===== config.mk =====
export PLATFORM = asap7
export DESIGN_NAME = slow_edge_logger
export DESIGN_NICKNAME = d
export VERILOG_FILES = /design/src/rtl/slow_edge_logger_pkg.sv /design/src/rtl/logger_fifo.sv /design/src/rtl/slow_edge_logger.sv
export SDC_FILE = /design/constraint.sdc
export NUM_CORES = 1
export LEC_CHECK = 0
export BUFFER_PORTS_ARGS = -buffer_cell BUFx2_ASAP7_75t_R
export CAP_MARGIN = 20
export CORE_MARGIN = 0.5
export CORE_UTILIZATION = 50
export CORNER = BC
export CTS_CLUSTER_SIZE = 20
export DETAILED_ROUTE_END_ITERATION = 12
export HOLD_SLACK_MARGIN = 5.0
export PLACE_DENSITY = 0.71
export SETUP_SLACK_MARGIN = 20.0
export SYNTH_ARGS = -nofsm -noshare
export SYNTH_HDL_FRONTEND = slang
export SYNTH_SLANG_ARGS = --single-unit

===== constraint.sdc =====
# times in ps, capacitances in fF
create_clock -name clk -period 240 [get_ports clk]
set_input_delay 48 -clock clk [delete_from_list [all_inputs] [get_ports clk]]
set_output_delay 48 -clock clk [all_outputs]
set_load 2 [all_outputs]

===== src/rtl/slow_edge_logger_pkg.sv =====
// Shared types for the slow-counter event logger: event kinds, entry layout, saturating add.
package slow_edge_logger_pkg;

  localparam int TS_W_DEF  = 16;
  localparam int CNT_W_DEF = 4;

  typedef enum logic [1:0] {
    EV_NONE = 2'd0,
    EV_RISE = 2'd1,
    EV_FALL = 2'd2,
    EV_SEC  = 2'd3
  } event_kind_e;

  typedef struct packed {
    event_kind_e            kind;
    logic [TS_W_DEF-1:0]    ts;
    logic [CNT_W_DEF-1:0]   count;
  } log_entry_t;

  function automatic logic [7:0] sat_add8(input logic [7:0] a, input logic [1:0] b);
    logic [8:0] s;
    s = {1'b0, a} + {7'b0, b};
    return s[8] ? 8'hFF : s[7:0];
  endfunction

endpackage


===== src/rtl/logger_fifo.sv =====
// Synchronous show-ahead FIFO; head data is 0 while empty.
// A push into a full FIFO is accepted only when a pop happens in the same cycle.
module logger_fifo
  import slow_edge_logger_pkg::*;
#(
  parameter  int W     = 22,
  parameter  int DEPTH = 8,
  localparam int AW    = $clog2(DEPTH),
  localparam int LW    = AW + 1
) (
  input  logic          clk,
  input  logic          rst,
  input  logic          push,
  input  logic          pop,
  input  logic [W-1:0]  wr_dat,
  output logic [W-1:0]  rd_dat,
  output logic          full,
  output logic          empty,
  output logic [LW-1:0] level
);

  logic [W-1:0]  r_mem [DEPTH];
  logic [AW-1:0] r_wr_ptr;
  logic [AW-1:0] r_rd_ptr;
  logic [LW-1:0] r_level;
  logic          w_do_push;
  logic          w_do_pop;

  assign full      = (r_level == LW'(DEPTH));
  assign empty     = (r_level == '0);
  assign level     = r_level;
  assign w_do_pop  = pop & ~empty;
  assign w_do_push = push & (~full | w_do_pop);
  assign rd_dat    = empty ? '0 : r_mem[r_rd_ptr];

  always_ff @(posedge clk) begin
    if (rst) begin
      r_wr_ptr <= '0;
      r_rd_ptr <= '0;
      r_level  <= '0;
    end else begin
      if (w_do_push) r_wr_ptr <= r_wr_ptr + AW'(1);
      if (w_do_pop)  r_rd_ptr <= r_rd_ptr + AW'(1);
      r_level <= r_level + LW'(w_do_push) - LW'(w_do_pop);
    end
  end

  always_ff @(posedge clk) begin
    if (!rst && w_do_push) r_mem[r_wr_ptr] <= wr_dat;
  end

endmodule


===== src/rtl/slow_edge_logger.sv =====
// Timestamps slow_in edges and sec_in rises into a show-ahead FIFO drained by valid/ready.
// Optional DROP_COUNT_EN adds a saturating lost-event counter alongside the sticky overflow.
module slow_edge_logger
  import slow_edge_logger_pkg::*;
#(
  parameter  int SLOW_DEPTH = CNT_W_DEF,
  parameter  int TS_WIDTH   = TS_W_DEF,
  parameter  int FIFO_DEPTH = 8,
  localparam int LW         = $clog2(FIFO_DEPTH) + 1,
  localparam int EW         = 2 + TS_WIDTH + SLOW_DEPTH
) (
  input  logic                  clk,
  input  logic                  rst,
  input  logic                  slow_in,
  input  logic [SLOW_DEPTH-1:0] count_in,
  input  logic                  sec_in,
  output logic                  out_valid,
  input  logic                  out_ready,
  output logic [1:0]            out_kind,
  output logic [TS_WIDTH-1:0]   out_ts,
  output logic [SLOW_DEPTH-1:0] out_count,
  output logic [LW-1:0]         fifo_level,
  output logic                  overflow
`ifdef DROP_COUNT_EN
  ,
  output logic [7:0]            drop_count
`endif
);

  logic [TS_WIDTH-1:0] r_ts;
  logic                r_primed;
  logic                r_slow_prev;
  logic                r_sec_prev;
  logic                r_overflow;
  event_kind_e         w_kind;
  logic                w_slow_edge;
  logic                w_sec_edge;
  logic                w_collision;
  logic                w_push;
  logic                w_pop;
  logic                w_full;
  logic                w_empty;
  logic                w_drop;
  logic [EW-1:0]       w_wr_dat;
  logic [EW-1:0]       w_rd_dat;

  assign w_slow_edge = r_primed & (slow_in ^ r_slow_prev);
  assign w_sec_edge  = r_primed & sec_in & ~r_sec_prev;
  assign w_collision = w_slow_edge & w_sec_edge;

  always_comb begin
    w_kind = EV_NONE;
    if (w_slow_edge)     w_kind = slow_in ? EV_RISE : EV_FALL;
    else if (w_sec_edge) w_kind = EV_SEC;
  end

  assign w_push   = (w_kind != EV_NONE);
  assign w_pop    = out_valid & out_ready;
  assign w_drop   = w_push & w_full & ~w_pop;
  assign w_wr_dat = {w_kind, r_ts, count_in};

  always_ff @(posedge clk) begin
    if (rst) begin
      r_ts        <= '0;
      r_primed    <= 1'b0;
      r_slow_prev <= 1'b0;
      r_sec_prev  <= 1'b0;
      r_overflow  <= 1'b0;
    end else begin
      r_ts        <= r_ts + TS_WIDTH'(1);
      r_primed    <= 1'b1;
      r_slow_prev <= slow_in;
      r_sec_prev  <= sec_in;
      r_overflow  <= r_overflow | w_collision | w_drop;
    end
  end

`ifdef DROP_COUNT_EN
  logic [7:0] r_drop_count;

  // A single cycle can lose two events: the colliding SEC and a dropped edge.
  always_ff @(posedge clk) begin
    if (rst) r_drop_count <= '0;
    else     r_drop_count <= sat_add8(r_drop_count, {1'b0, w_collision} + {1'b0, w_drop});
  end

  assign drop_count = r_drop_count;
`endif

  logger_fifo #(
    .W     (EW),
    .DEPTH (FIFO_DEPTH)
  ) u_fifo (
    .clk    (clk),
    .rst    (rst),
    .push   (w_push),
    .pop    (w_pop),
    .wr_dat (w_wr_dat),
    .rd_dat (w_rd_dat),
    .full   (w_full),
    .empty  (w_empty),
    .level  (fifo_level)
  );

  assign out_valid = ~w_empty;
  assign out_kind  = w_rd_dat[EW-1 -: 2];
  assign out_ts    = w_rd_dat[SLOW_DEPTH +: TS_WIDTH];
  assign out_count = w_rd_dat[SLOW_DEPTH-1:0];
  assign overflow  = r_overflow;

endmodule


===== asap7_excerpts/config.mk =====
# Excerpt of asap7/config.mk
# A value set with ?= is a default, which the design's own settings replace.
export DONT_USE_CELLS          = *x1p*_ASAP7* *xp*_ASAP7*
export DONT_USE_CELLS          += SDF* ICG*
export IO_PLACER_H             ?= M4
export IO_PLACER_V             ?= M5
export PLACE_DENSITY ?= 0.60
export MIN_ROUTING_LAYER       ?= M2
export MIN_CLK_ROUTING_LAYER   ?= M4
export MAX_ROUTING_LAYER       ?= M7

===== asap7_excerpts/tech.lef =====
# Excerpt of asap7/lef/asap7_tech_1x_201209.lef
LAYER M2
  TYPE ROUTING ;
  DIRECTION HORIZONTAL ;
  WIDTH 0.018 ;
  PITCH 0.045 0.036 ;
END M2
LAYER M3
  TYPE ROUTING ;
  DIRECTION VERTICAL ;
  PITCH 0.036 ;
  WIDTH 0.018 ;
END M3
LAYER M4
  TYPE ROUTING ;
  DIRECTION HORIZONTAL ;
  PITCH 0.048 ;
  WIDTH 0.024 ;
END M4
LAYER M5
  TYPE ROUTING ;
  DIRECTION VERTICAL ;
  PITCH 0.048 ;
  WIDTH 0.024 ;
END M5
LAYER M6
  TYPE ROUTING ;
  DIRECTION HORIZONTAL ;
  PITCH 0.064 ;
  WIDTH 0.032 ;
END M6
LAYER M7
  TYPE ROUTING ;
  DIRECTION VERTICAL ;
  PITCH 0.064 ;
  WIDTH 0.032 ;
  TYPE ROUTING ;
  DIRECTION VERTICAL ;
END M7
# Excerpt of asap7/lef/asap7sc7p5t_28_R_1x_220121a.lef
SITE asap7sc7p5t
  CLASS CORE ;
  SIZE 0.054 BY 0.270 ;
END asap7sc7p5t

===== asap7_excerpts/setRC.tcl =====
# Excerpt of asap7/setRC.tcl
# kohm/um and fF/um, for estimates until the routed wires are extracted.
set_layer_rc -layer M2 -resistance 4.62311E-02 -capacitance 1.84542E-01
set_layer_rc -layer M3 -resistance 3.63251E-02 -capacitance 1.53955E-01
set_layer_rc -layer M4 -resistance 2.03083E-02 -capacitance 1.89434E-01
set_layer_rc -layer M5 -resistance 1.93005E-02 -capacitance 1.71593E-01
set_layer_rc -layer M6 -resistance 1.18619E-02 -capacitance 1.76146E-01
set_layer_rc -layer M7 -resistance 1.25311E-02 -capacitance 1.47030E-01
set_wire_rc -signal -resistance 3.23151E-02 -capacitance 1.73323E-01
set_wire_rc -clock -resistance 5.13971E-02 -capacitance 1.44549E-01

===== asap7_excerpts/cells.lib =====
/* An excerpt, not the whole library; the values are those that the flow read. It holds, for a
   selection of cell families, the type with the most total area after synthesis (run 1). Some cells
   of the worst setup path after layout (run 1) are included. Delay tables are given for some arcs
   of that path, cut to the rows and columns near its slews and loads. The other tables are samples,
   cut to their first index points. All files have the units and conditions of the first. Other
   cells, attributes and tables are omitted. */
/* asap7/lib/NLDM/asap7sc7p5t_AO_RVT_FF_nldm_211120.lib.gz */
library (asap7sc7p5t_AO_RVT_FF_nldm_211120) {
  delay_model : table_lookup;
  capacitive_load_unit (1,ff);
  leakage_power_unit : "1pW";
  time_unit : "1ps";
  voltage_unit : "1V";
  nom_temperature : 0;
  nom_voltage : 0.77;
  operating_conditions (PVT_0P77V_0C) {
    process : 1;
    temperature : 0;
    voltage : 0.77;
  }
  cell (AOI21x1_ASAP7_75t_R) {
    area : 0.11664;
    leakage_power () {
      value : 80.7926;
    }
    pin (Y) {
      direction : output;
      function : "(!A1 * !B) + (!A2 * !B)";
      max_capacitance : 23.04;
    }
    pin (A1) {
      direction : input;
      capacitance : 1.23979;
    }
    pin (A2) {
      direction : input;
      capacitance : 1.08977;
    }
    pin (B) {
      direction : input;
      capacitance : 1.24162;
    }
  }
}
/* asap7/lib/NLDM/asap7sc7p5t_INVBUF_RVT_FF_nldm_220122.lib.gz */
library (asap7sc7p5t_INVBUF_RVT_FF_nldm_211120) {
  lu_table_template (delay_template_7x7_x1) {
    variable_1 : input_net_transition;
    variable_2 : total_output_net_capacitance;
  }
  cell (BUFx6f_ASAP7_75t_R) {
    area : 0.1458;
    pin (Y) {
      direction : output;
      function : "A";
      max_capacitance : 184.32;
      timing () {
        related_pin : "A";
        timing_sense : positive_unate;
        timing_type : combinational;
        cell_fall (delay_template_7x7_x1) {
          index_1 ("10, 20, 40, 80");
          index_2 ("5.76, 11.52");
          values ( \
            "14.9841, 17.745", \
            "18.0847, 20.795", \
            "22.59, 25.426", \
            "28.9333, 31.9833" \
          );
        }
      }
    }
    pin (A) {
      direction : input;
      capacitance : 1.33316;
    }
  }
}
/* asap7/lib/NLDM/asap7sc7p5t_OA_RVT_FF_nldm_211120.lib.gz */
library (asap7sc7p5t_OA_RVT_FF_nldm_211120) {
  lu_table_template (delay_template_7x7_x1) {
    variable_1 : input_net_transition;
    variable_2 : total_output_net_capacitance;
  }
  cell (OA211x2_ASAP7_75t_R) {
    area : 0.11664;
    leakage_power () {
      value : 109.87;
    }
    pin (Y) {
      direction : output;
      function : "(A1 * B * C) + (A2 * B * C)";
      max_capacitance : 92.16;
      timing () {
        related_pin : "A2";
        timing_sense : positive_unate;
        timing_type : combinational;
        cell_fall (delay_template_7x7_x1) {
          index_1 ("40, 80, 160, 320");
          index_2 ("1.44, 2.88");
          values ( \
            "32.2548, 35.0184", \
            "40.6716, 43.6046", \
            "52.8442, 56.0481", \
            "70.808, 74.3536" \
          );
        }
      }
    }
    pin (A1) {
      direction : input;
      capacitance : 0.541166;
    }
    pin (A2) {
      direction : input;
      capacitance : 0.570419;
    }
    pin (B) {
      direction : input;
      capacitance : 0.437017;
    }
    pin (C) {
      direction : input;
      capacitance : 0.447261;
    }
  }
}
/* asap7/lib/NLDM/asap7sc7p5t_SIMPLE_RVT_FF_nldm_211120.lib.gz */
library (asap7sc7p5t_SIMPLE_RVT_FF_nldm_250407) {
  lu_table_template (delay_template_7x7) {
    variable_1 : input_net_transition;
    variable_2 : total_output_net_capacitance;
  }
  power_lut_template (power_template_7x7) {
    variable_1 : input_transition_time;
    variable_2 : total_output_net_capacitance;
  }
  cell (AND3x1_ASAP7_75t_R) {
    area : 0.08748;
    pin (Y) {
      direction : output;
      function : "(A * B * C)";
      max_capacitance : 46.08;
      timing () {
        related_pin : "B";
        timing_sense : positive_unate;
        timing_type : combinational;
        cell_fall (delay_template_7x7) {
          index_1 ("10, 20");
          index_2 ("0.72, 1.44");
          values ( \
            "12.4947, 14.4225", \
            "15.1641, 17.1399" \
          );
        }
      }
    }
    pin (A) {
      direction : input;
      capacitance : 0.653322;
    }
    pin (B) {
      direction : input;
      capacitance : 0.612447;
    }
    pin (C) {
      direction : input;
      capacitance : 0.645417;
    }
  }
  cell (AND4x1_ASAP7_75t_R) {
    area : 0.10206;
    cell_leakage_power : 60.849;
    leakage_power () {
      value : 60.849;
    }
    pin (Y) {
      direction : output;
      function : "(A * B * C * D)";
      max_capacitance : 46.08;
      internal_power () {
        related_pin : "D";
        rise_power (power_template_7x7) {
          index_1 ("5, 10");
          index_2 ("0.72, 1.44, 2.88");
          values ( \
            "0.358386, 0.365175, 0.376376", \
            "0.349175, 0.355834, 0.366583" \
          );
        }
      }
    }
    pin (A) {
      direction : input;
      capacitance : 0.65759;
    }
    pin (B) {
      direction : input;
      capacitance : 0.613859;
    }
    pin (C) {
      direction : input;
      capacitance : 0.612111;
    }
    pin (D) {
      direction : input;
      capacitance : 0.630056;
    }
  }
  cell (NAND2x1_ASAP7_75t_R) {
    area : 0.08748;
    cell_leakage_power : 73.0228;
    leakage_power () {
      value : 73.0228;
    }
    pin (Y) {
      direction : output;
      function : "(!A) + (!B)";
      max_capacitance : 46.08;
    }
    pin (A) {
      direction : input;
      capacitance : 1.07898;
    }
    pin (B) {
      direction : input;
      capacitance : 1.08055;
    }
  }
  cell (OR3x1_ASAP7_75t_R) {
    area : 0.08748;
    pin (Y) {
      direction : output;
      function : "(A) + (B) + (C)";
      max_capacitance : 46.08;
      timing () {
        related_pin : "C";
        timing_sense : positive_unate;
        timing_type : combinational;
        cell_fall (delay_template_7x7) {
          index_1 ("10, 20");
          index_2 ("0.72, 1.44");
          values ( \
            "20.6325, 23.1986", \
            "22.3352, 24.8895" \
          );
        }
      }
    }
    pin (A) {
      direction : input;
      capacitance : 0.653695;
    }
    pin (B) {
      direction : input;
      capacitance : 0.613187;
    }
    pin (C) {
      direction : input;
      capacitance : 0.646268;
    }
  }
}
/* asap7/lib/NLDM/asap7sc7p5t_SEQ_RVT_FF_nldm_220123.lib */
library (asap7sc7p5t_SEQ_RVT_FF_nldm_220123) {
  power_lut_template (passive_power_template_7x1) {
    variable_1 : input_transition_time;
  }
  cell (DFFHQNx1_ASAP7_75t_R) {
    area : 0.2916;
    leakage_power () {
      value : 150.698;
    }
    pin (QN) {
      direction : output;
      function : "IQN";
      max_capacitance : 46.08;
    }
    pin (CLK) {
      direction : input;
      capacitance : 0.52201;
      internal_power () {
        when : "(!D * !QN)";
        fall_power (passive_power_template_7x1) {
          index_1 ("5, 10, 20");
          values ( \
            "0.729938, 0.724046, 0.718802" \
          );
        }
      }
    }
    pin (D) {
      direction : input;
      capacitance : 0.62135;
    }
    ff (IQN,IQNN) {
      clocked_on : "CLK";
      next_state : "!D";
    }
  }
}

# The excerpt's cells in the synthesized netlist (run 1)
[synth_cells_by_type]
columns = ["cell", "n", "area_um2"]
rows = [
  ["DFFHQNx1", 209, 60.944],
  ["AND4x1", 163, 16.636],
  ["AOI21x1", 139, 16.213],
  ["OA211x2", 89, 10.381],
  ["NAND2x1", 95, 8.311],
  ["OR3x1", 52, 4.549],
  ["AND3x1", 40, 3.499],
  ["BUFx6f", 11, 1.604],
  ["other types (35)", 383, 32.586],
  ["total", 1181, 154.723],
]

# Cell delays on the worst setup path of the routed design (run 1)
# With extracted wires. A load is pins plus wire; the timer also models wire resistance, so a delay can differ from the table's value at that load.
[layout_launch]
kind = "register to output"
launch_clock_arrival_ps = 70.6
[layout_path_arcs]
columns = ["cell", "pins", "edges", "wire_delay_in_ps", "input_slew_ps", "output_load_fF", "arc_delay_ps", "out_arrival_ps"]
rows = [
  ["DFFHQNx3", "CLK->QN", "rise->fall", 0.0, 12.4, 4.44, 54.1, 124.7],
  ["BUFx6f", "A->Y", "fall->fall", 0.6, 25.5, 8.56, 20.1, 145.4],
  ["BUFx12f", "A->Y", "fall->fall", 1.1, 12.5, 41.59, 15.8, 162.2],
  ["OA211x2", "A2->Y", "fall->fall", 27.4, 87.6, 0.69, 40.3, 229.8],
  ["OR3x1", "C->Y", "fall->fall", 0.0, 10.4, 0.97, 21.6, 251.5],
  ["AND3x1", "B->Y", "fall->fall", 0.1, 10.8, 0.72, 12.7, 264.2],
  ["BUFx2", "A->Y", "fall->fall", 0.1, 6.3, 2.21, 14.9, 279.2],
]
[layout_path_end]
arrival_ps = 279.4
required_ps = 192.0
path_slack_ps = -87.4

==> impl_metrics.env, run 1 <==
export IMPL_vias_per_cell=8.27
export IMPL_hpwl_um=2020
export IMPL_max_vdd_ir_drop_uv=9180
export IMPL_status="complete, but fails checks"
export IMPL_finalHoldViolations=0
export IMPL_swShare_pct=31.5
export IMPL_seqPwrFrac_pct=39.6
export IMPL_switchingPower_mw=1.60
export IMPL_place_area_um2=158
export IMPL_hold_ws_ps=10.0
export IMPL_ys_warnings_count=1
export IMPL_synth_nets=1191
export IMPL_die_width_um=18.6
export IMPL_design_core_area_um2=308
export IMPL_num_vias=11484
export IMPL_violations="negative setup slack"
export IMPL_numPortBuffers=36
export IMPL_cp_max_fo=42
export IMPL_min_period_ps=327
export IMPL_combPwrFrac_pct=40.3
export IMPL_path_class="reg -> out"
export IMPL_post_route_drc_count=0
export IMPL_path_clk_slew_ps=12
export IMPL_wirelength_um=3650
export IMPL_clock_latency_ps=71
export IMPL_final_area_um2=174
export IMPL_h_tree_depth=1
export IMPL_initial_core_util_pct=50.2
export IMPL_fin_cells=1388
export IMPL_skew_ps=4.60
export IMPL_cts_root_buffer="BUFx4"
export IMPL_dr_first_iter_drc_count=299
export IMPL_ioPinCount=37
export IMPL_finalNetCount=1254
export IMPL_first_pass_iters=4
export IMPL_final_util_pct=56.5
export IMPL_yosysUniqueCellTypes=43
export IMPL_ant_nets=0
export IMPL_worst_pin_slew_ps=102
export IMPL_clock_fmax_mhz=3050
export IMPL_layout_drive_gt1_share_pct=29.8
export IMPL_period_share_pct=136
export IMPL_num_rows=65
export IMPL_max_cap_violations=0
export IMPL_post_drt_wl_per_cell_um=2.63
export IMPL_clock_path_buffers=3
export IMPL_cts_made_buffers=24
export IMPL_cp_end_kind="output pin"
export IMPL_die_y_um=18.6
export IMPL_async_flop_share_pct=0
export IMPL_grt_pass1_wl_um=5360
export IMPL_syn_to_final_growth_pct=12.6
export IMPL_grtUsageTotal_pct=12.3
export IMPL_fin_total_pwr_mw=5.06
export IMPL_power_leakage_nw=126
export IMPL_die_area_um2=346
export IMPL_slew_viol_final=0
export IMPL_relSlewSlack_pct=68.2
export IMPL_grt_pass1_vias=9816
export IMPL_cp_required_ps=192
export IMPL_p_int_mw=3.47
export IMPL_yosysSeqAreaShare_pct=39.4
export IMPL_synth_area_um2=155
export IMPL_grt_overflow_total=0
export IMPL_antenna_cells=0
export IMPL_setup_viol=23
export IMPL_gp_congestion=0.555
export IMPL_dp_cells=1283
export IMPL_grt_setup_unrepaired="true"
export IMPL_worstPathArrival_ps=279
export IMPL_syn_inst=1181
export IMPL_powerDensity_mw_per_mm2=29100
export IMPL_cp_start_kind="flop"
export IMPL_cts_sinks=209
export IMPL_ys_seq_elements=209
export IMPL_grt_start_max_net_pins=77
export IMPL_hold_path_class="in -> reg"
export IMPL_synth_main_ff_cell="DFFHQNx1"
export IMPL_syn_avg_cell_area_um2=0.131
export IMPL_worst_slack_ps=-87.4
export IMPL_cts_tree="done"
export IMPL_pwr_share_clk_pct=20.1
## cell type report
class / count / area, um^2
inverter: 118 / 5.31
sequential: 209 / 61.0
tap: 130 / 3.79
multi-input combinational: 717 / 77.3
clock inverter: 1 / 0.0729
clock buffer: 39 / 5.44
fill: 1496 / 134
timing repair buffer: 174 / 21.2
## synth_stat cells (11+ instances only)
cell type / instances / area share, %
BUFx3: 12 / 0.68
BUFx6f: 11 / 1.0
AOI21x1: 139 / 10
OA211x2: 89 / 6.7
AND4x1: 163 / 11
BUFx2: 109 / 5.1
NAND2x1: 95 / 5.4
DFFHQNx1: 209 / 39
AND2x2: 12 / 0.68
OR3x1: 52 / 2.9
AND3x1: 40 / 2.3
OAI21x1: 16 / 1.2
INVx1: 115 / 3.3
AO21x1: 36 / 2.0
## metal layers
layer,routed length [um],global-route usage (%)
M7,0,0
M6,0,0
M5,55,1.68
M4,421,2.55
M3,1850,25.3
M2,1320,30.2
## flip-flops by register name, indices dropped and copies added, names as in the netlist, named ones only
name	cells
u_fifo.r_wr_ptr	3
u_fifo.level	4
u_fifo.r_rd_ptr	3
r_slow_prev	1
r_primed	1
r_ts	16
u_fifo.r_mem	176
r_sec_prev	1
overflow	1
## stage by stage
stage,TNS (ps),setup WS (ps)
after global placement,0,8.63
after floorplan,0,7.49
final,-1535,-87.4
after global routing,-1640,-84.1
after detailed placement,0,7.60
after CTS,-1328,-61.4
## critical path, stage by stage, from the launching register on
cell,delay (ps)
DFFHQNx3,54
BUFx6f,20
BUFx12f,16
OA211x2,40
OR3x1,22
AND3x1,13
BUFx2,15
## worst paths after layout
| check | startpoint | end | slack, ps | cells after the start |
|---|---|---|---|---|
| worst max-delay path | flop | out_ts[8] | -87 | 6 |
| worst min-delay path | rst | overflow$_SDFF_PP0_ | 10 | 3 |
| worst max register to register | u_fifo.level[1]$_SDFF_PP0_ | u_fifo.r_mem[1][9]$_DFFE_PP_ | 15 | 7 |
| worst min register to register | u_fifo.r_mem[1][13]$_DFFE_PP_ | u_fifo.r_mem[1][13]$_DFFE_PP_ | 36 | 1 |
## cells by family (layout without fill, tap and decap cells)
logic type	after synthesis	count (layout)	share of synthesized area [%]
compound gates	298	298	22.9
xor+xnor	9	9	0.933
fa+ha+maj	2	2	0.217
buf+inv	255	332	10.7
flops	209	209	39.4
simple gates	408	408	25.9
## layout by cell type (no fill, tap or decap), types with 40 or more instances in the layout
cell,netlist,final
DFFHQNx1,209,204
AND4x1,163,163
AOI21x1,139,139
INVx1,115,114
NAND2x1,95,93
OA211x2,89,89
BUFx3,12,83
OR3x1,52,52
BUFx6f,11,42
AND3x1,40,40
## power groups by stage
stage               combinational, mW  clock [mW]  sequential (mW)
global placement                 1.59           0             2.05
detailed placement               1.60           0             2.06
finish                           2.04        1.02             2.01
global route                     2.12        1.06             2.02
floorplan                        1.31           0             2.03
CTS                              1.82        1.02             2.01
## what timing repair did
action                     in CTS  in global routing
hold endpoints to repair       13                  1
hold buffers                    7                  1
pin swaps                       7                 45
setup endpoints to repair      23                147
setup buffers                  11                 30
cloned                          4                 12
gates resized for setup        39                 68
(Power assumes the default switching activity.)
==> run 2, diff against run 1 <==
ABC_AREA = 1   (was unset)
==> run 2 against run 1 <==
The run still ends with negative setup slack unresolved. Critical path depth stayed put. Power decreased by 15%. First-iteration DRC count decreased by 29%. Register-to-register slack got worse by 15 ps. Via count is 0.65% lower. Clock power rose by 8%. Setup slack improved by 26 ps. Die area is 1.1% lower. Global-route usage about the same. Sequential share of layout area is 1.2 points lower. Clock skew grew 0.34 ps. Sequential power down 20%.
==> impl_metrics.env, run 2 <==
export IMPL_ys_seq_elements=209
export IMPL_grt_pass1_vias=9998
export IMPL_grtUsageTotal_pct=12.3
export IMPL_cp_max_fo=21
export IMPL_numPortBuffers=36
export IMPL_synth_area_um2=153
export IMPL_cpMostUsedCell="AO21x1"
export IMPL_combPwrFrac_pct=36.9
export IMPL_holdCritStartpoint="count_in[0]"
export IMPL_fin_total_pwr_mw=4.28
export IMPL_cts_root_buffer="BUFx4"
export IMPL_clock_path_buffers=3
export IMPL_syn_avg_cell_area_um2=0.124
export IMPL_pwr_share_clk_pct=25.6
export IMPL_setup_viol=23
export IMPL_antenna_cells=0
export IMPL_synth_compound_area_share_pct=41.9
export IMPL_clock_fmax_mhz=3320
export IMPL_grt_setup_unrepaired="true"
export IMPL_num_vias=11409
export IMPL_grt_overflow_total=0
export IMPL_die_area_um2=342
export IMPL_num_rows=64
export IMPL_grt_start_max_net_pins=45
export IMPL_synth_simple_area_share_pct=6.40
export IMPL_synth_top_cells_by_count="OAI21x1, AO21x1, DFFHQNx1, INVx1, BUFx2"
export IMPL_grt_pass1_wl_um=5320
export IMPL_syn_to_final_growth_pct=17.8
export IMPL_synth_top_area_cell="DFFHQNx1"
export IMPL_hold_path_class="in -> reg"
export IMPL_p_int_mw=2.91
export IMPL_path_class="reg -> out"
export IMPL_async_flop_share_pct=0
export IMPL_synth_most_common_cell="OAI21x1"
export IMPL_synth_comb_area_leader="compound AO/OA/AOI/OAI gates"
export IMPL_max_vdd_ir_drop_uv=7590
export IMPL_worst_pin_slew_ps=97.1
export IMPL_ys_warnings_count=1
export IMPL_seqPwrFrac_pct=37.5
export IMPL_violations="negative setup slack"
export IMPL_n_fill_cell=1485
export IMPL_swShare_pct=32.1
export IMPL_skew_ps=4.94
export IMPL_synth_top_cells_by_area="DFFHQNx1, OAI21x1, AO21x1"
export IMPL_syn_inst=1234
export IMPL_initial_core_util_pct=50.7
export IMPL_largest_register_ffs=176
export IMPL_cts_tree="done"
export IMPL_slowest_delay_ps=48
export IMPL_cp_start_kind="flop"
export IMPL_status="complete, but fails checks"
export IMPL_period_share_pct=126
export IMPL_cp_end_kind="output pin"
export IMPL_post_route_drc_count=0
export IMPL_clock_latency_ps=72
export IMPL_first_pass_iters=4
export IMPL_vias_per_cell=7.69
export IMPL_layout_drive_gt1_share_pct=22.9
export IMPL_dr_first_iter_drc_count=211
export IMPL_fin_cells=1483
export IMPL_switchingPower_mw=1.37
export IMPL_crit_family="buffers and inverters"
export IMPL_cts_made_buffers=25
export IMPL_h_tree_depth=1
export IMPL_final_util_pct=59.8
export IMPL_dp_cells=1364
export IMPL_relSlewSlack_pct=69.7
export IMPL_worstPathArrival_ps=253
export IMPL_synth_top_area_share_pct=39.8
export IMPL_crit_chain="BUFx6f -> BUFx4 -> AO21x1 -> AO21x1 -> AOI21x1 -> BUFx3"
export IMPL_yosysUniqueCellTypes=26
export IMPL_synth_nets=1244
export IMPL_cp_required_ps=192
export IMPL_ant_nets=0
export IMPL_die_width_um=18.5
export IMPL_r2r_start="u_fifo.level[0]$_SDFF_PP0_"
export IMPL_min_period_ps=301
export IMPL_final_cell_mix="OAI21x1, AO21x1, DFFHQNx1"
export IMPL_post_drt_wl_per_cell_um=2.52
export IMPL_cts_sinks=209
export IMPL_synth_xor_area_share_pct=0.534
export IMPL_worst_slack_ps=-61.2
export IMPL_synth_main_ff_cell="DFFHQNx1"
export IMPL_cp_num_buf_inv=3
export IMPL_final_common_cell="OAI21x1"
export IMPL_wirelength_um=3740
export IMPL_ioPinCount=37
export IMPL_design_core_area_um2=301
export IMPL_power_leakage_nw=131
export IMPL_finalHoldViolations=0
export IMPL_die_y_um=18.5
export IMPL_hold_ws_ps=8.19
export IMPL_powerDensity_mw_per_mm2=23800
export IMPL_path_clk_slew_ps=12
export IMPL_yosysSeqAreaShare_pct=39.8
export IMPL_tns_ps=-1210
export IMPL_synthAdderAreaFrac_pct=0.133
export IMPL_hpwl_um=2070
export IMPL_max_cap_violations=0
export IMPL_top_register="u_fifo.r_mem"
export IMPL_worst_path_max_delay_cell="DFFHQNx2"
export IMPL_slew_viol_final=0
export IMPL_finalNetCount=1349
export IMPL_gp_congestion=0.551
[run 2: cell types whose count changed in the layout (fill, tap and decap cells not counted), moves of 18 or more]
cell / change
NAND2x1: -75
BUFx6f: +19
OAI21x1: +303
NAND2x2: +22
AND4x1: -162
NOR2x1: +18
INVx1: +77
OA21x2: +29
AOI21x1: -112
OR3x1: -52
AO21x1: +199
AND3x1: -28
OA211x2: -89
[run 2: cell families after synthesis]
logic type / after synthesis
fa+ha+maj: 1
compound gates: 612
buf+inv: 308
xor+xnor: 5
simple gates: 99
flops: 209
[run 2: power groups by stage]
stage | combinational (mW) | sequential (mW) | clock (mW)
finish | 1.58 | 1.60 | 1.10
floorplan | 1.02 | 1.63 | 0
detailed placement | 1.24 | 1.64 | 0
CTS | 1.43 | 1.60 | 1.09
global placement | 1.23 | 1.64 | 0
global route | 1.63 | 1.61 | 1.14
[run 2: path summary, 6_finish.rpt]
check / endpoint / slack, ps / cells after the start
worst max-delay path: out_count[1] / -61 / 6
worst min-delay path: u_fifo.r_mem[3][0]$_DFFE_PP_ / 8 / 3
worst max register to register: u_fifo.r_mem[3][14]$_DFFE_PP_ / 0.1 / 13
worst min register to register: u_fifo.r_mem[2][19]$_DFFE_PP_ / 42 / 3
[run 2: timing repair]
item | CTS | global route
gates cloned | 9 | 25
pin swaps | 32 | 94
hold buffers | 10 | 1
hold endpoints to repair | 6 | 1
resized for setup | 64 | 112
endpoints found under the setup margin | 76 | 200
setup buffers | 15 | 16
[run 2: layout make-up]
type,count,area (um^2),share of cell area (%)
tap,128,3.73,2.07
inverter,203,9.14,5.07
multi-input combinational,717,76.0,42.2
sequential,209,61.0,33.8
clock buffer,43,6.12,3.40
timing repair buffer,183,24.2,13.4
[run 2: layer usage]
layer  routed length, um  vias to the layer above  track usage, %
M5                    68                        0            1.67
M2                  1310                     6256            30.2
M3                  1820                      819            25.4
M1                     -                     4248               -
M4                   541                       86            2.24
M7                     0                        -               0
M6                     0                        0               0
[run 2: per-stage QoR]
stage	cell area [um^2]	worst slack [ps]
after floorplan	153	17.9
after global placement	160	3.82
after detailed placement	160	0.990
after CTS	171	-52.1
after global routing	180	-64.6
final	180	-61.2
[run 2: worst min-delay path, stage by stage]
cell and delay (ps):
BUFx2 10, BUFx2 15, OA21x2 17
==> run 3, diff against run 2 <==
SKIP_LAST_GASP = 1   (was unset)
==> run 3 against run 2 <==
The run still ends with negative setup slack unresolved. Final area rose by 0.41%. Core utilization rose by 0.25 points. Combinational power barely moved. Critical path type unchanged. Cell count rose by 0.34%. Flip-flop and latch count did not move. Register-to-register slack barely moved. Sequential share of layout area fell by 0.14 points. Largest power group unchanged. Count of clock-buffer cells in the layout did not move. Wire length fell by 0.24%. Clock skew fell by 0.40 ps.
==> impl_metrics.env, run 3 (synthesized netlist as in run 2, its figures left out) <==
export IMPL_status="complete, but fails checks"
export IMPL_violations="negative setup slack"
export IMPL_worstPathArrival_ps=267
export IMPL_cp_num_buf_inv=3
export IMPL_cp_start_kind="flop"
export IMPL_ant_nets=0
export IMPL_antenna_cells=0
export IMPL_crit_chain="INVx1 -> BUFx10 -> AO21x1 -> AO21x1 -> AO21x1 -> AOI21x1 -> BUFx3"
export IMPL_relSlewSlack_pct=67.9
export IMPL_grt_pass1_wl_um=5310
export IMPL_cp_end_kind="output pin"
export IMPL_wirelength_um=3730
export IMPL_vias_per_cell=7.62
export IMPL_crit_family="compound AO/OA/AOI/OAI gates"
export IMPL_cp_max_fo=37
export IMPL_cts_sinks=209
export IMPL_hpwl_um=2070
export IMPL_place_area_um2=160
export IMPL_skew_ps=4.54
export IMPL_cts_made_buffers=25
export IMPL_num_rows=64
export IMPL_multiInputGateArea_um2=75.9
export IMPL_worst_path_max_delay_cell="DFFHQNx1"
export IMPL_n_fill_cell=1482
export IMPL_path_clk_slew_ps=12
export IMPL_max_vdd_ir_drop_uv=7200
export IMPL_post_route_drc_count=0
export IMPL_tns_ps=-1339
export IMPL_design_core_area_um2=301
export IMPL_h_tree_depth=1
export IMPL_grt_overflow_total=0
export IMPL_worst_pin_slew_ps=103
export IMPL_power_leakage_nw=132
export IMPL_hold_path_class="in -> reg"
export IMPL_fin_total_pwr_mw=4.29
export IMPL_grt_pass1_vias=9971
export IMPL_final_area_um2=181
export IMPL_die_width_um=18.5
export IMPL_grt_start_max_net_pins=45
export IMPL_dp_cells=1364
export IMPL_fin_cells=1488
export IMPL_max_cap_violations=0
export IMPL_slowest_delay_ps=41
export IMPL_finalNetCount=1354
export IMPL_gp_congestion=0.551
export IMPL_final_cell_mix="OAI21x1, AO21x1, DFFHQNx1"
export IMPL_layout_drive_gt1_share_pct=22.9
export IMPL_regArea_um2=61.0
export IMPL_dr_first_iter_drc_count=180
export IMPL_cp_required_ps=192
export IMPL_clock_latency_ps=71
export IMPL_cts_tree="done"
export IMPL_path_class="reg -> out"
export IMPL_top_register="u_fifo.r_mem"
export IMPL_die_area_um2=342
export IMPL_min_period_ps=315
export IMPL_grt_setup_unrepaired="true"
export IMPL_post_drt_wl_per_cell_um=2.51
export IMPL_first_pass_iters=4
export IMPL_largest_register_ffs=176
export IMPL_grtUsageTotal_pct=12.3
export IMPL_pre_cts_slack_ps=0.990
export IMPL_final_common_cell="OAI21x1"
export IMPL_initial_core_util_pct=50.7
export IMPL_die_y_um=18.5
export IMPL_num_vias=11341
export IMPL_powerDensity_mw_per_mm2=23700
export IMPL_clock_path_buffers=3
export IMPL_period_share_pct=131
export IMPL_slew_viol_final=0
export IMPL_setup_viol=24
export IMPL_syn_to_final_growth_pct=18.3
export IMPL_cts_root_buffer="BUFx4"
export IMPL_cpMostUsedCell="AO21x1"
export IMPL_clock_fmax_mhz=3180
export IMPL_worst_slack_ps=-74.7
export IMPL_numPortBuffers=36
export IMPL_finalHoldViolations=0
export IMPL_ioPinCount=37
run 3: cell count changes in the layout (fill, tap and decap cells not counted), sizes merged:
cell | previous run | this run
BUF | 226 | 231
run 3: final timing paths:
check	depth (start not counted)	startpoint	end	slack (ps)
max	7	flop	out_kind[0]	-75
min	3	count_in[0]	u_fifo.r_mem[3][0]$_DFFE_PP_	8
max reg2reg	13	u_fifo.level[0]$_SDFF_PP0_	u_fifo.r_mem[3][16]$_DFFE_PP_	-0.8
min reg2reg	3	u_fifo.r_mem[0][18]$_DFFE_PP_	u_fifo.r_mem[0][18]$_DFFE_PP_	43
run 3: final cells by class:
class / count / area share [%]
Multi-Input combinational cell: 717 / 42.0
Sequential cell: 209 / 33.7
Tap cell: 128 / 2.06
Inverter: 203 / 5.04
Clock buffer: 43 / 3.38
Timing Repair Buffer: 188 / 13.8
run 3: worst min-delay path, cell delays in order:
cell    delay (ps)
BUFx2           10
BUFx2           15
OA21x2          17
run 3: timing repair:
item,in CTS,in global routing
hold endpoints to repair,6,1
setup buffers,15,22
pin swaps,23,75
gates cloned,9,24
setup endpoints to repair,76,190
gates resized for setup,54,108
hold buffers,10,1
run 3: power by group:
part	leakage, nW	switching, mW	internal [mW]
Combinational	93.3	0.803	0.791
Clock	5.01	0.487	0.608
Sequential	33.6	0.0796	1.52
run 3: stage by stage:
step | util, % | hold slack (ps)
after floorplan | - | 41.1
after global placement | 53.0 | 41.8
after detailed placement | 53.0 | 42.2
after CTS | 56.7 | 5.09
after global routing | 60.0 | 6.70
final | 60.0 | 8.10
run 3: metal layers:
layer	routed length, um	track usage (%)	vias up
M7	0	0	-
M6	0	0	0
M5	70	1.68	0
M4	509	2.24	81
M3	1810	25.2	781
M2	1340	30.1	6221
M1	-	-	4258
